===== src/rtl/sram_1rw1r_arb.sv =====
// ============================================================================
// sram_1rw1r_arb
//
// Arbitration and response buffering in front of a dual-port SRAM macro that
// has one read/write port (port 0) and one read-only port (port 1). Both ports
// use the same clock.
//
// Two read/write masters share port 0 through a round-robin arbiter. Each
// master gets a 2-entry response FIFO. A separate read-only channel owns
// port 1 and has its own 2-entry response FIFO.
//
// Timing for a command granted or accepted in cycle N:
//   N    : the SRAM port is driven with chip select, address and data.
//   N+1  : the macro presents read data, captured at the end of the cycle.
//   N+2+ : the response is at the head of the FIFO (or queued behind older
//          ones) until the master pops it.
//
// Ports
//   clk, rst                    single clock, asynchronous active-high reset
//   m_cmd_valid/ready[1:0]      per-master command handshake (bit i = master i)
//   m_cmd_read[1:0]             1 = read, 0 = write
//   m_cmd_addr  [2*AW]          word address, master i at [i*AW +: AW]
//   m_cmd_wdata [2*DW]          write data
//   m_cmd_wmask [2*MW]          byte enables
//   m_rsp_valid/ready[1:0]      per-master response handshake
//   m_rsp_rdata [2*DW]          read data, zero for write responses
//   rd_cmd_valid/ready/addr     read-only channel command
//   rd_rsp_valid/ready/rdata    read-only channel response
//   sram_*0                     SRAM port 0 (read/write), active-low csb/web
//   sram_*1                     SRAM port 1 (read-only), active-low csb
// ============================================================================
module sram_1rw1r_arb #(
    parameter int AW = 13,
    parameter int DW = 32,
    parameter int MW = 4
) (
    input  logic            clk,
    input  logic            rst,

    input  logic [1:0]      m_cmd_valid,
    output logic [1:0]      m_cmd_ready,
    input  logic [1:0]      m_cmd_read,
    input  logic [2*AW-1:0] m_cmd_addr,
    input  logic [2*DW-1:0] m_cmd_wdata,
    input  logic [2*MW-1:0] m_cmd_wmask,
    output logic [1:0]      m_rsp_valid,
    input  logic [1:0]      m_rsp_ready,
    output logic [2*DW-1:0] m_rsp_rdata,

    input  logic            rd_cmd_valid,
    output logic            rd_cmd_ready,
    input  logic [AW-1:0]   rd_cmd_addr,
    output logic            rd_rsp_valid,
    input  logic            rd_rsp_ready,
    output logic [DW-1:0]   rd_rsp_rdata,

    output logic            sram_csb0,
    output logic            sram_web0,
    output logic [MW-1:0]   sram_wmask0,
    output logic [AW-1:0]   sram_addr0,
    output logic [DW-1:0]   sram_din0,
    input  logic [DW-1:0]   sram_dout0,

    output logic            sram_csb1,
    output logic [AW-1:0]   sram_addr1,
    input  logic [DW-1:0]   sram_dout1
);

    // ------------------------------------------------------------------------
    // State
    // ------------------------------------------------------------------------
    // Round-robin priority pointer: master that wins when both are eligible.
    logic            r_prio;

    // Port-0 pipeline stage: a grant from the previous cycle whose SRAM data
    // is on sram_dout0 this cycle.
    logic            r_p0Vld;
    logic            r_p0Mst;
    logic            r_p0Rd;

    // Port-1 pipeline stage: an accepted read whose data is on sram_dout1.
    logic            r_p1Vld;

    // Per-master outstanding count (granted but not yet popped) and the
    // 2-entry response FIFO.
    logic [1:0]      r_mOut  [2];
    logic [1:0]      r_mCnt  [2];
    logic [DW-1:0]   r_mData [2][2];
    logic [1:0]      r_mWp;
    logic [1:0]      r_mRp;

    // Read-only channel outstanding count and FIFO.
    logic [1:0]      r_rOut;
    logic [1:0]      r_rCnt;
    logic [DW-1:0]   r_rData [2];
    logic            r_rWp;
    logic            r_rRp;

    // ------------------------------------------------------------------------
    // Combinational signals
    // ------------------------------------------------------------------------
    logic [1:0]      w_mPop;
    logic [1:0]      w_elig;
    logic [1:0]      w_grant;
    logic            w_gValid;
    logic            w_gIdx;
    logic [1:0]      w_mPush;
    logic [DW-1:0]   w_p0Data;
    logic            w_rdPop;
    logic            w_hazard;
    logic            w_rdAcc;

    // ------------------------------------------------------------------------
    // Response-side views of the FIFOs. Data is forced to zero whenever a
    // FIFO is empty so that nothing stale leaks out, in particular right
    // after reset clears the counts.
    // ------------------------------------------------------------------------
    always_comb begin
        m_rsp_valid = 2'b00;
        m_rsp_rdata = '0;
        for (int i = 0; i < 2; i++) begin
            m_rsp_valid[i] = (r_mCnt[i] != 2'd0);
            if (r_mCnt[i] != 2'd0) begin
                m_rsp_rdata[i*DW +: DW] = r_mData[i][r_mRp[i]];
            end
        end
    end

    assign rd_rsp_valid = (r_rCnt != 2'd0);
    assign rd_rsp_rdata = (r_rCnt != 2'd0) ? r_rData[r_rRp] : '0;

    assign w_mPop  = m_rsp_valid & m_rsp_ready;
    assign w_rdPop = rd_rsp_valid & rd_rsp_ready;

    // ------------------------------------------------------------------------
    // Eligibility. A master may hold at most two outstanding commands, but a
    // pop in the same cycle frees a slot, so back-to-back traffic keeps
    // flowing at full rate while the master drains its responses.
    // ------------------------------------------------------------------------
    always_comb begin
        w_elig = 2'b00;
        for (int i = 0; i < 2; i++) begin
            w_elig[i] = !rst && m_cmd_valid[i] &&
                        ((r_mOut[i] != 2'd2) || w_mPop[i]);
        end
    end

    // ------------------------------------------------------------------------
    // Round-robin arbiter: contention resolved by the pointer, otherwise the
    // single eligible master wins. At most one grant per cycle.
    // ------------------------------------------------------------------------
    always_comb begin
        w_grant = 2'b00;
        if (w_elig == 2'b11) begin
            w_grant = r_prio ? 2'b10 : 2'b01;
        end else begin
            w_grant = w_elig;
        end
    end

    assign w_gValid    = |w_grant;
    assign w_gIdx      = w_grant[1];
    assign m_cmd_ready = w_grant;

    // ------------------------------------------------------------------------
    // SRAM port 0 drive. Idle (and reset) drives the inactive levels and
    // zeroes on address and data so the macro sees quiet inputs.
    // ------------------------------------------------------------------------
    always_comb begin
        sram_csb0   = 1'b1;
        sram_web0   = 1'b1;
        sram_wmask0 = '0;
        sram_addr0  = '0;
        sram_din0   = '0;
        if (w_gValid) begin
            sram_csb0   = 1'b0;
            sram_web0   = m_cmd_read[w_gIdx];
            sram_wmask0 = w_gIdx ? m_cmd_wmask[2*MW-1:MW] : m_cmd_wmask[MW-1:0];
            sram_addr0  = w_gIdx ? m_cmd_addr[2*AW-1:AW]  : m_cmd_addr[AW-1:0];
            sram_din0   = w_gIdx ? m_cmd_wdata[2*DW-1:DW] : m_cmd_wdata[DW-1:0];
        end
    end

    // ------------------------------------------------------------------------
    // Read-only channel acceptance. A port-0 write to the address being read
    // on port 1 in the same cycle would give undefined read data from the
    // macro, so the read is held off for that one cycle and then sees the
    // freshly written word. Same-address reads on both ports are harmless.
    // ------------------------------------------------------------------------
    assign w_hazard     = w_gValid && !sram_web0 && (sram_addr0 == rd_cmd_addr);
    assign rd_cmd_ready = !rst && !w_hazard &&
                          ((r_rOut != 2'd2) || w_rdPop);
    assign w_rdAcc      = rd_cmd_valid && rd_cmd_ready;

    assign sram_csb1    = !w_rdAcc;
    assign sram_addr1   = w_rdAcc ? rd_cmd_addr : '0;

    // ------------------------------------------------------------------------
    // Steering of port-0 data into the per-master FIFOs. Writes return a
    // zero data word so every command gets exactly one response.
    // ------------------------------------------------------------------------
    assign w_mPush  = r_p0Vld ? (r_p0Mst ? 2'b10 : 2'b01) : 2'b00;
    assign w_p0Data = r_p0Rd ? sram_dout0 : '0;

    // ------------------------------------------------------------------------
    // Master-side state: priority pointer, port-0 pipeline stage,
    // outstanding counts and response FIFOs. Reset drops everything in
    // flight or buffered and hands priority back to master 0.
    // ------------------------------------------------------------------------
    always_ff @(posedge clk or posedge rst) begin
        if (rst) begin
            r_prio  <= 1'b0;
            r_p0Vld <= 1'b0;
            r_p0Mst <= 1'b0;
            r_p0Rd  <= 1'b0;
            r_mWp   <= 2'b00;
            r_mRp   <= 2'b00;
            for (int i = 0; i < 2; i++) begin
                r_mOut[i]     <= 2'd0;
                r_mCnt[i]     <= 2'd0;
                r_mData[i][0] <= '0;
                r_mData[i][1] <= '0;
            end
        end else begin
            if (w_gValid) begin
                r_prio <= !w_gIdx;
            end
            r_p0Vld <= w_gValid;
            r_p0Mst <= w_gIdx;
            r_p0Rd  <= sram_web0;
            for (int i = 0; i < 2; i++) begin
                if (w_mPush[i]) begin
                    r_mData[i][r_mWp[i]] <= w_p0Data;
                    r_mWp[i]             <= !r_mWp[i];
                end
                if (w_mPop[i]) begin
                    r_mRp[i] <= !r_mRp[i];
                end
                r_mCnt[i] <= r_mCnt[i] + {1'b0, w_mPush[i]} - {1'b0, w_mPop[i]};
                r_mOut[i] <= r_mOut[i] + {1'b0, w_grant[i]} - {1'b0, w_mPop[i]};
            end
        end
    end

    // ------------------------------------------------------------------------
    // Read-only channel state: port-1 pipeline stage, outstanding count and
    // response FIFO.
    // ------------------------------------------------------------------------
    always_ff @(posedge clk or posedge rst) begin
        if (rst) begin
            r_p1Vld    <= 1'b0;
            r_rOut     <= 2'd0;
            r_rCnt     <= 2'd0;
            r_rWp      <= 1'b0;
            r_rRp      <= 1'b0;
            r_rData[0] <= '0;
            r_rData[1] <= '0;
        end else begin
            r_p1Vld <= w_rdAcc;
            if (r_p1Vld) begin
                r_rData[r_rWp] <= sram_dout1;
                r_rWp          <= !r_rWp;
            end
            if (w_rdPop) begin
                r_rRp <= !r_rRp;
            end
            r_rCnt <= r_rCnt + {1'b0, r_p1Vld} - {1'b0, w_rdPop};
            r_rOut <= r_rOut + {1'b0, w_rdAcc} - {1'b0, w_rdPop};
        end
    end

endmodule


===== config.mk =====
export PLATFORM = ihp-sg13g2
export DESIGN_NAME = sram_1rw1r_arb
export DESIGN_NICKNAME = d
export VERILOG_FILES = /design/src/rtl/sram_1rw1r_arb.sv
export SDC_FILE = /design/constraint.sdc
export NUM_CORES = 1
export LEC_CHECK = 0
export BUFFER_PORTS_ARGS = -buffer_cell sg13g2_buf_2
export CAP_MARGIN = 40
export CORE_AREA = 18 18 229 232
export CTS_CLUSTER_SIZE = 4
export DETAILED_ROUTE_END_ITERATION = 12
export DIE_AREA = 0 0 247 250
export PLACE_DENSITY = 0.84
export SYNTH_ARGS = -nofsm -noshare
export SYNTH_HDL_FRONTEND = slang
export SYNTH_SLANG_ARGS = --single-unit

===== constraint.sdc =====
create_clock -name clk -period 4.2 [get_ports clk]
set_clock_uncertainty 0.2 [all_clocks]
set_input_delay 0.42 -clock clk [delete_from_list [all_inputs] [get_ports clk]]
set_output_delay 0.42 -clock clk [all_outputs]
set_load 0.005 [all_outputs]

# == Word level (Yosys, flattened, before mapping) ==
# Index checks and enable logic that the tools add are counted.
# word_totals
regBits,215
word_cells,125
# op_classes
addsub,12
magnitude_cmp,10
eq_ne,5
muxes,37
n_bitwise,8
reduce_logical,30
# op_table
cell,count
$mux 32,18
$bwmux 64,3
$demux 32 s1,3
$mux 13,3
$eq 13x13->1,1
$add 2x1->2,6
$ge 2x2->1 const B,6
$logic_and 1x1->1,12
$not 1->2,6
$sub 2x1->2,6
$logic_not 1->1,11
$mux 2,4
$mux 4,2
$lt 2x1->1 const B,3
$ne 2x2->1 const B,3
$reduce_bool 2->1,3
$mux 1,4
$logic_or 1x1->1,3
$and 2x2->2,1
$eq 2x2->1 const B,1
$lt 1x2->1 const B,1
$reduce_or 2->1,1
$and 1x1->1,1

# == Logic depth before layout (Yosys ltp) ==
# Gate-level depths: netlist of the first run.
# depth
ltp_word,18
ltp_mapped,17
ltp_nobuf,10

# == Least setup slack after synthesis of the first run ==
# OpenSTA, ideal clock, no wires.
# synth_path
kind,input to output
startpoint,input port rst
endpoint,output port sram_addr1[10]
arrival_time_ns,1.927
slack_ns,1.653
cell_stages,16
n_path_buf,6
cell_sequence,buf_2 nand2b_1 a21o_1 buf_8 o21ai_1 buf_8 inv_8 a22oi_1 xor2_1 nand2_1 or4_1 buf_4 and2_1 buf_8 buf_16 and2_1
# synth_via
elab_chain_len,16
elab_cells_between_ends,22
# synth_rtl
element,line,text
"start, declared",38,"input logic rst,"
$logic_not 1->1 (no line) (*),n/a,
branches (longest 11 deep; another with $mux 13),n/a,
$logic_and 1x1->1 (*) (2 in series),191,assign rd_cmd_ready = !rst && !w_hazard &&
$logic_and 1x1->1 (*),193,assign w_rdAcc = rd_cmd_valid && rd_cmd_ready;
named net w_rdAcc,111,logic w_rdAcc;
$mux 13 (*),196,assign sram_addr1 = w_rdAcc ? rd_cmd_addr : '0;
"end, declared",65,"output logic [AW-1:0] sram_addr1,"
# Mark *: on every way through the listed nets, which the timed path passes. The select of a mux whose other input is x is not followed.

# == Final worst setup path of the first run ==
# layout_path
startpoint,register r_mCnt[3] (netlist bit)
endpoint,output port sram_addr1[11]
# layout_via
elab_chain_len,17
elab_cells_between_ends,21
# layout_rtl
element,line,text
"start, declared",87,logic [1:0] r_mCnt [2];
"start signal, assigned by index",239,"r_mCnt[i] <= r_mCnt[i] + {1'b0, w_mPush[i]} - {1'b0, w_mPop[i]};"
$reduce_bool 2->1 (*),122,m_rsp_valid[i] = (r_mCnt[i] != 2'd0);
$and 2x2->2 (*),132,assign w_mPop = m_rsp_valid & m_rsp_ready;
$logic_or 1x1->1 (*),144,((r_mOut[i] != 2'd2) || w_mPop[i]);
$logic_and 1x1->1 (*),143,w_elig[i] = !rst && m_cmd_valid[i] &&
$eq 2x2->1,154,if (w_elig == 2'b11) begin
$mux 2 (*),154,
branches (longest 5 deep; another with $mux 13),n/a,
$logic_and 1x1->1 (*),190,assign w_hazard = w_gValid && !sram_web0 && (sram_addr0 == rd_cmd_addr);
$logic_not 1->1 (*),191,
$logic_and 1x1->1 (*) (2 in series),191,
$logic_and 1x1->1 (*),193,
$mux 13 (*),196,
# Every way passes the cells marked *. The select of a mux whose other input is x is not followed.

==> metrics.txt, run 1 <==
Final TNS setup=0 ns; n_taps=0; Skew-Pair Late Insertion Delay=between 0.3 and 0.4 ns; post-CTS sizing=0; fin nets=1870; hpwl dp=around 38 mm; worst hold slack=roughly 0.078 ns; Sink Count=approximately 220; Req. time, crit path=3.58 ns; compound-cell area share of the yosys netlist=14.8%; worst hold path class=flop to flop; core footprint=44600 um^2; total number of vias=10200; DRC Markers=0; largest family of logic cells by synthesized area=simple AND/OR/NAND/NOR gates; pins over their fanout limit=0; critical path depth=15; final setup margin=between 0.6 and 0.7 ns; CTS root buf=buf_8; Post-CTS Setup Inserts=0; Final Hold Fails=0; cell area after synthesis=19800 um^2; VDD IR max=7.79 mV; Starting Density=44.3%; Mapped Nets=1399; vias in the first global route=around 10000; DRT iter0 DRCs=approximately 650; final worst-path cycle share=about 85%; area share of the largest cell type after synthesis=53.3%; PortBufs=351; share of layout cells above drive strength 1=25.0%; CP max stage delay=0.32 ns; Synth area leaders=dfrbpq_1, nand2_1, o21ai_1; outcome=finished clean; CP cell instances=o21ai_1, a21o_1, o21ai_1, buf_1, inv_8, buf_1, a22oi_1, a21oi_1, nand4_1, or4_1, and2_1, buf_1, buf_1, and2_1, buf_2; fmax=0.280 GHz; flops & latches, synth=215; WL final=approximately 48 mm; CP arrival=just under 3 ns; Startpoint Class=flop; Worst R2R Path Depth=12; global-route usage over all layers=10.1%; Final Power=0.00957 W; Setup crit start=r_mCnt[3]$_DFF_PP0_; FF-to-FF End=r_rOut[0]$_DFF_PP0_; TritonCTS clock tree=done; first-pass GRT wire length=73.4 mm; die height=~250 um; Routed WL per cell=28.7 um; global route overflow=0; Slew Limit Fails=0; distinct cell type count after synthesis=32; Critical Path Sink Type=primary output; vias per cell=6.07; Mapped Cells=1214; mux share of post-synthesis cell area=5.88%; delay-heaviest family, CP=compound AO/OA/AOI/OAI gates; Pre-antenna DRT Iters=5; antenna violations before repair=0; Slew @ Worst Pin=roughly 0.39 ns; RSZ-0062 raised after global routing=no; die area=a little over 60000 um^2; Worst-path clk slew=0.02 ns; final setup fails=0; max-cap viol count=0; Routability Congestion=0.663; cts hold-fix bufs=0; Critical-path top delay cell=o21ai_1; htree depth=3; Simple-Gate Fraction of Synth Area=18.2%; Place WS=between 0.8 and 0.9 ns; Final min period=3.57 ns; crit path max fanout=8; Setup Crit Path Kind=flop to primary output; # diodes=0; Leakage=1390 nW; Layout area overhead=31.2%; Slew HR=~84%; commonest non-fill, non-tap cell in the layout=buf_2; Antenna Violating Nets Remaining=0; Util after Layout=58.1%; Avg Inst Size Synth=16.3 um^2; CP most frequent cell=buf_1; worst r2r src=r_mCnt[3]$_DFF_PP0_; register area share after synthesis=53.3%; worst setup path end=sram_addr1[11]; R2R setup slack=1.61 ns; pin count of the biggest net entering global routing=9; die width=247 um; commonest non-fill, non-tap cells in the layout=buf_2, nand2_1, dfrbpq_1; Bufs and invs on worst path=6; Clock Path Buffers=3; post-synthesis xor/xnor area fraction=roughly 1.7%; Yosys top cell by area=dfrbpq_1; pwr/cell area=369 nW/um^2; I/O pin total=352; Row Count=56; Num CTS Buffers=between 60 and 70; Ys Warns=1
flip-flops by register name, indices dropped and copies added (netlist names):
signal   count
r_rCnt       2
r_p0Vld      1
r_mWp        2
r_p0Mst      1
r_rOut       2
r_mCnt       4
r_rData     64
r_mData    128
r_rRp        1
r_prio       1
r_p1Vld      1
r_p0Rd       1
r_mOut       4
r_mRp        2
r_rWp        1
cells in the mapped netlist:
library cell,n
buf_16,1
a21o_1,5
o21ai_1,143
nand4_1,4
xor2_1,7
nand3_1,10
nand2b_1,102
or2_1,1
a22oi_1,48
nand3b_1,7
inv_1,60
inv_2,1
nand2_2,1
nor4_1,2
a21oi_1,114
and2_1,18
a21oi_2,1
buf_1,81
nor3_1,3
buf_8,7
inv_8,1
nor2_1,6
buf_2,3
xnor2_1,16
buf_4,2
and3_1,4
nand2_1,273
or4_1,1
or3_1,2
nor2b_1,11
dfrbpq_1,215
mux2_1,64
report_power, final:
group          switching (W)  total (W)  internal [W]
clock               0.000779    0.00285       0.00207
sequential          0.000360    0.00447       0.00411
combinational        0.00119    0.00225       0.00105
total                0.00233    0.00957       0.00723
per-layer routing:
metal | wire length [um] | GRT usage (%) | up-vias | part of all wire (%)
Metal4 | 1490 | 0.164 | 0 | 3.1
Metal5 | 0 | 0 | - | 0
Metal1 | - | - | 5150 | -
Metal2 | 25100 | 25.4 | 4813 | 52
Metal3 | 21700 | 16.0 | 272 | 45
cells by family (layout without fill, tap and decap cells):
family / after synthesis / count (layout)
AND/OR/NAND/NOR: 445 / 445
AO/OA/AOI/OAI: 311 / 311
flip-flops: 215 / 215
buffers and inverters: 156 / 628
multiplexers: 64 / 64
XOR/XNOR: 23 / 23
stage by stage:
| step | instance area (um^2) | std cells |
|---|---|---|
| floorplan | 19800 | 1214 |
| global placement | 23200 | 1620 |
| detailed placement | 23200 | 1620 |
| CTS | 25900 | 1686 |
| global route | 25900 | 1686 |
| finish | 25900 | 1686 |
final cells by class:
class	instances	area, um^2
inverter	62	354
clock inverter	1	5.44
multi-input combinational	843	8020
clock buffer	65	2750
sequential	215	10500
timing repair buffer	500	4270
fill	2253	18700
how the worst min path moves through the flow:
stage	startpoint	to	slack [ns]	depth (start not counted)
5_1_grt	sram_dout1[26]	r_rData[58]$_DFFE_PP0P_	0.05	2
6_report	r_mOut[3]$_DFF_PP0_	r_mOut[3]$_DFF_PP0_	0.08	1
2_1_floorplan	r_mOut[3]$_DFF_PP0_	r_mOut[3]$_DFF_PP0_	0.06	1
3_3_place_gp	r_mOut[3]$_DFF_PP0_	r_mOut[3]$_DFF_PP0_	0.07	1
4_1_cts	sram_dout1[26]	r_rData[58]$_DFFE_PP0P_	0.06	2
3_5_place_dp	r_mData[78]$_DFFE_PP0P_	r_mData[78]$_DFFE_PP0P_	0.08	2
Note: power is estimated with default switching activity, not from simulation.
==> inputs of run 2 (changes only) <==
--- a/config.mk
+++ b/config.mk
@@ -11,7 +11,7 @@
 export CTS_CLUSTER_SIZE = 4
 export DETAILED_ROUTE_END_ITERATION = 12
 export DIE_AREA = 0 0 247 250
-export PLACE_DENSITY = 0.84
+export PLACE_DENSITY = 0.81
 export SYNTH_ARGS = -nofsm -noshare
 export SYNTH_HDL_FRONTEND = slang
 export SYNTH_SLANG_ARGS = --single-unit
==> constraint.sdc (replaced) <==
create_clock -name clk -period 3.3 [get_ports clk]
set_clock_uncertainty 0.2 [all_clocks]
set_input_delay 0.33 -clock clk [delete_from_list [all_inputs] [get_ports clk]]
set_output_delay 0.33 -clock clk [all_outputs]
set_load 0.005 [all_outputs]
==> run 2 against run 1 <==
Via count grew 1.5%. Worst hold slack got worse by 0.052 ns. Core utilization rose by 1.3 points. Combinational power increased by 30%. First-iteration DRC count decreased by 16%. Sequential cell count is the same. Clock power up 28%. Die area unchanged. Highest routed layer unchanged. Critical path depth is 1 lower. Cell count increased by 2.0%.
==> metrics.txt, run 2 (synthesis gave the netlist of run 1 again) <==
max FFs per register=128 (unchanged); Critical Path Sink Type=primary output; final worst-path cycle share=93.0%; fin nets=1904 (+1.8%); Row Count=56 (unchanged); worst r2r src=r_mCnt[1]$_DFF_PP0_; n_taps=0 (unchanged); worst hold path class=input pin to flop; Worst-path clk slew=0.02 ns (about the same); total number of vias=10400 (+1.5%); global route overflow=0 (unchanged); Final Power=0.0122 W (+28%); final setup fails=0 (unchanged); # diodes=0 (unchanged); Worst R2R Path Depth=12 (unchanged); max-cap viol count=0 (unchanged); pin count of the biggest net entering global routing=9 (unchanged); Top reg by flops=r_mData; Num CTS Buffers=63 (unchanged); Slew HR=81.4% (-2.9 points); outcome=finished clean; hpwl dp=38.1 mm (+0.20%); Final min period=3.07 ns; worst setup path end=sram_addr1[5]; commonest non-fill, non-tap cells in the layout=buf_2, nand2_1, dfrbpq_1; Final TNS setup=0 ns (unchanged); Routability Congestion=0.654 (-1.4%); VDD IR max=7.05 mV (-9.5%); antenna violations before repair=0 (unchanged); Clock Path Buffers=3 (unchanged); DRT iter0 DRCs=548 (-16%); Final Hold Fails=0 (unchanged); Slew Limit Fails=0 (unchanged); htree depth=3 (unchanged); Leakage=1370 nW (-1.8%); Place WS=0.266 ns (-0.597 ns); Starting Density=44.3% (unchanged); die width=247 um (unchanged); Antenna Violating Nets Remaining=0 (unchanged); pwr/cell area=462 nW/um^2 (+25%); crit path max fanout=8 (unchanged); Routed WL per cell=29.1 um (+1.5%); Skew-Pair Late Insertion Delay=0.33 ns (about the same); die height=250 um (unchanged); PortBufs=351 (unchanged); Setup Crit Path Kind=flop to primary output; DRC Markers=0 (unchanged); first-pass GRT wire length=75.1 mm (+2.2%); R2R setup slack=1.00 ns (-0.61 ns); WHS Path Cells=3 (+2); die area=61800 um^2 (unchanged); pins over their fanout limit=0 (unchanged); Cell Count, Final, Fillers Out=1720 (+2.0%); vias per cell=6.04 (-0.47%); Slew @ Worst Pin=0.467 ns (+0.0736 ns); TritonCTS clock tree=done; Layout area overhead=34.1%; WL final=50.1 mm (+3.6%); Req. time, crit path=2.77 ns (-0.81 ns); biggest registers after layout=r_mData: 128 flops, r_rData: 64 flops; RSZ-0062 raised after global routing=no; Setup crit start=r_mCnt[1]$_DFF_PP0_; global-route usage over all layers=10.4% (+0.26 points); CP arrival=2.54 ns (-0.41 ns); FF-to-FF End=r_rOut[0]$_DFF_PP0_; final setup margin=0.230 ns (-0.400 ns); share of layout cells above drive strength 1=24.8% (-0.20 points); vias in the first global route=10500 (+1.8%); I/O pin total=352 (unchanged); Pre-antenna DRT Iters=5 (unchanged); number of fill cells=2229 (-1.1%); CTS root buf=buf_8; core footprint=44600 um^2 (unchanged); hold_sp=m_cmd_read[0]; fmax=0.326 GHz; Sink Count=215 (unchanged); commonest non-fill, non-tap cell in the layout=buf_2; dpl cells=1620 (unchanged); Startpoint Class=flop
run 2: critical path, stage by stage (launching register included):
cell and delay (ns):
dfrbpq_1 0.21, o21ai_1 0.19, a21o_2 0.20, buf_1 0.13, nand2_2 0.14, inv_2 0.08
buf_1 0.17, a22oi_1 0.14, a21oi_1 0.10, nand4_1 0.13, or4_1 0.25, and2_1 0.14
buf_1 0.15, and2_1 0.11, buf_2 0.08
run 2: area by class of cell:
class	instances	area (um^2)	area share [%]
Timing Repair Buffer	534	4820	18.2
Sequential cell	215	10500	39.8
Clock buffer	65	2750	10.4
Inverter	62	354	1.34
Clock inverter	1	5.44	0.0205
Multi-Input combinational cell	843	8030	30.3
run 2: worst min-delay path by stage:
| stage | end | slack [ns] |
|---|---|---|
| 2_1_floorplan | r_mOut[3]$_DFF_PP0_ | 0.06 |
| 3_3_place_gp | r_rWp$_DFFE_PP0P_ | 0.07 |
| 3_5_place_dp | r_mOut[1]$_DFF_PP0_ | 0.07 |
| 4_1_cts | r_rData[35]$_DFFE_PP0P_ | 0.00008 |
| 5_1_grt | r_p0Rd$_DFF_PP0_ | 0.01 |
| 6_report | r_p0Rd$_DFF_PP0_ | 0.03 |
run 2: metrics by stage:
step | utilization (%) | instance area, um^2 | hold slack [ns]
floorplan | - | 19800 | 0.0581
global placement | 52.0 | 23200 | 0.0682
detailed placement | 52.0 | 23200 | 0.0749
CTS | 59.0 | 26300 | 0.0000811
global route | 59.4 | 26500 | 0.0123
finish | 59.4 | 26500 | 0.0261
run 2: where the power goes:
| part | total [W] | switching (W) | internal (W) |
|---|---|---|---|
| clock network | 0.00364 | 0.00100 | 0.00264 |
| logic | 0.00292 | 0.00154 | 0.00137 |
| registers | 0.00569 | 0.000466 | 0.00523 |
run 2: metal layers:
layer / part of all wire [%] / vias up / wire length, um / track usage [%]
Metal5: 0 / - / 0 / 0
Metal4: 4.4 / 0 / 2200 / 0.686
Metal3: 44 / 275 / 21800 / 15.8
Metal2: 52 / 4897 / 26100 / 26.3
Metal1: - / 5220 / - / -
run 2: timing repair:
| action | in CTS | in global routing |
|---|---|---|
| setup buffers | 0 | 4 |
| resized for setup | 0 | 2 |
| setup endpoints to repair | 0 | 14 |
| hold endpoints to repair | 40 | 8 |
| hold buffers | 23 | 7 |
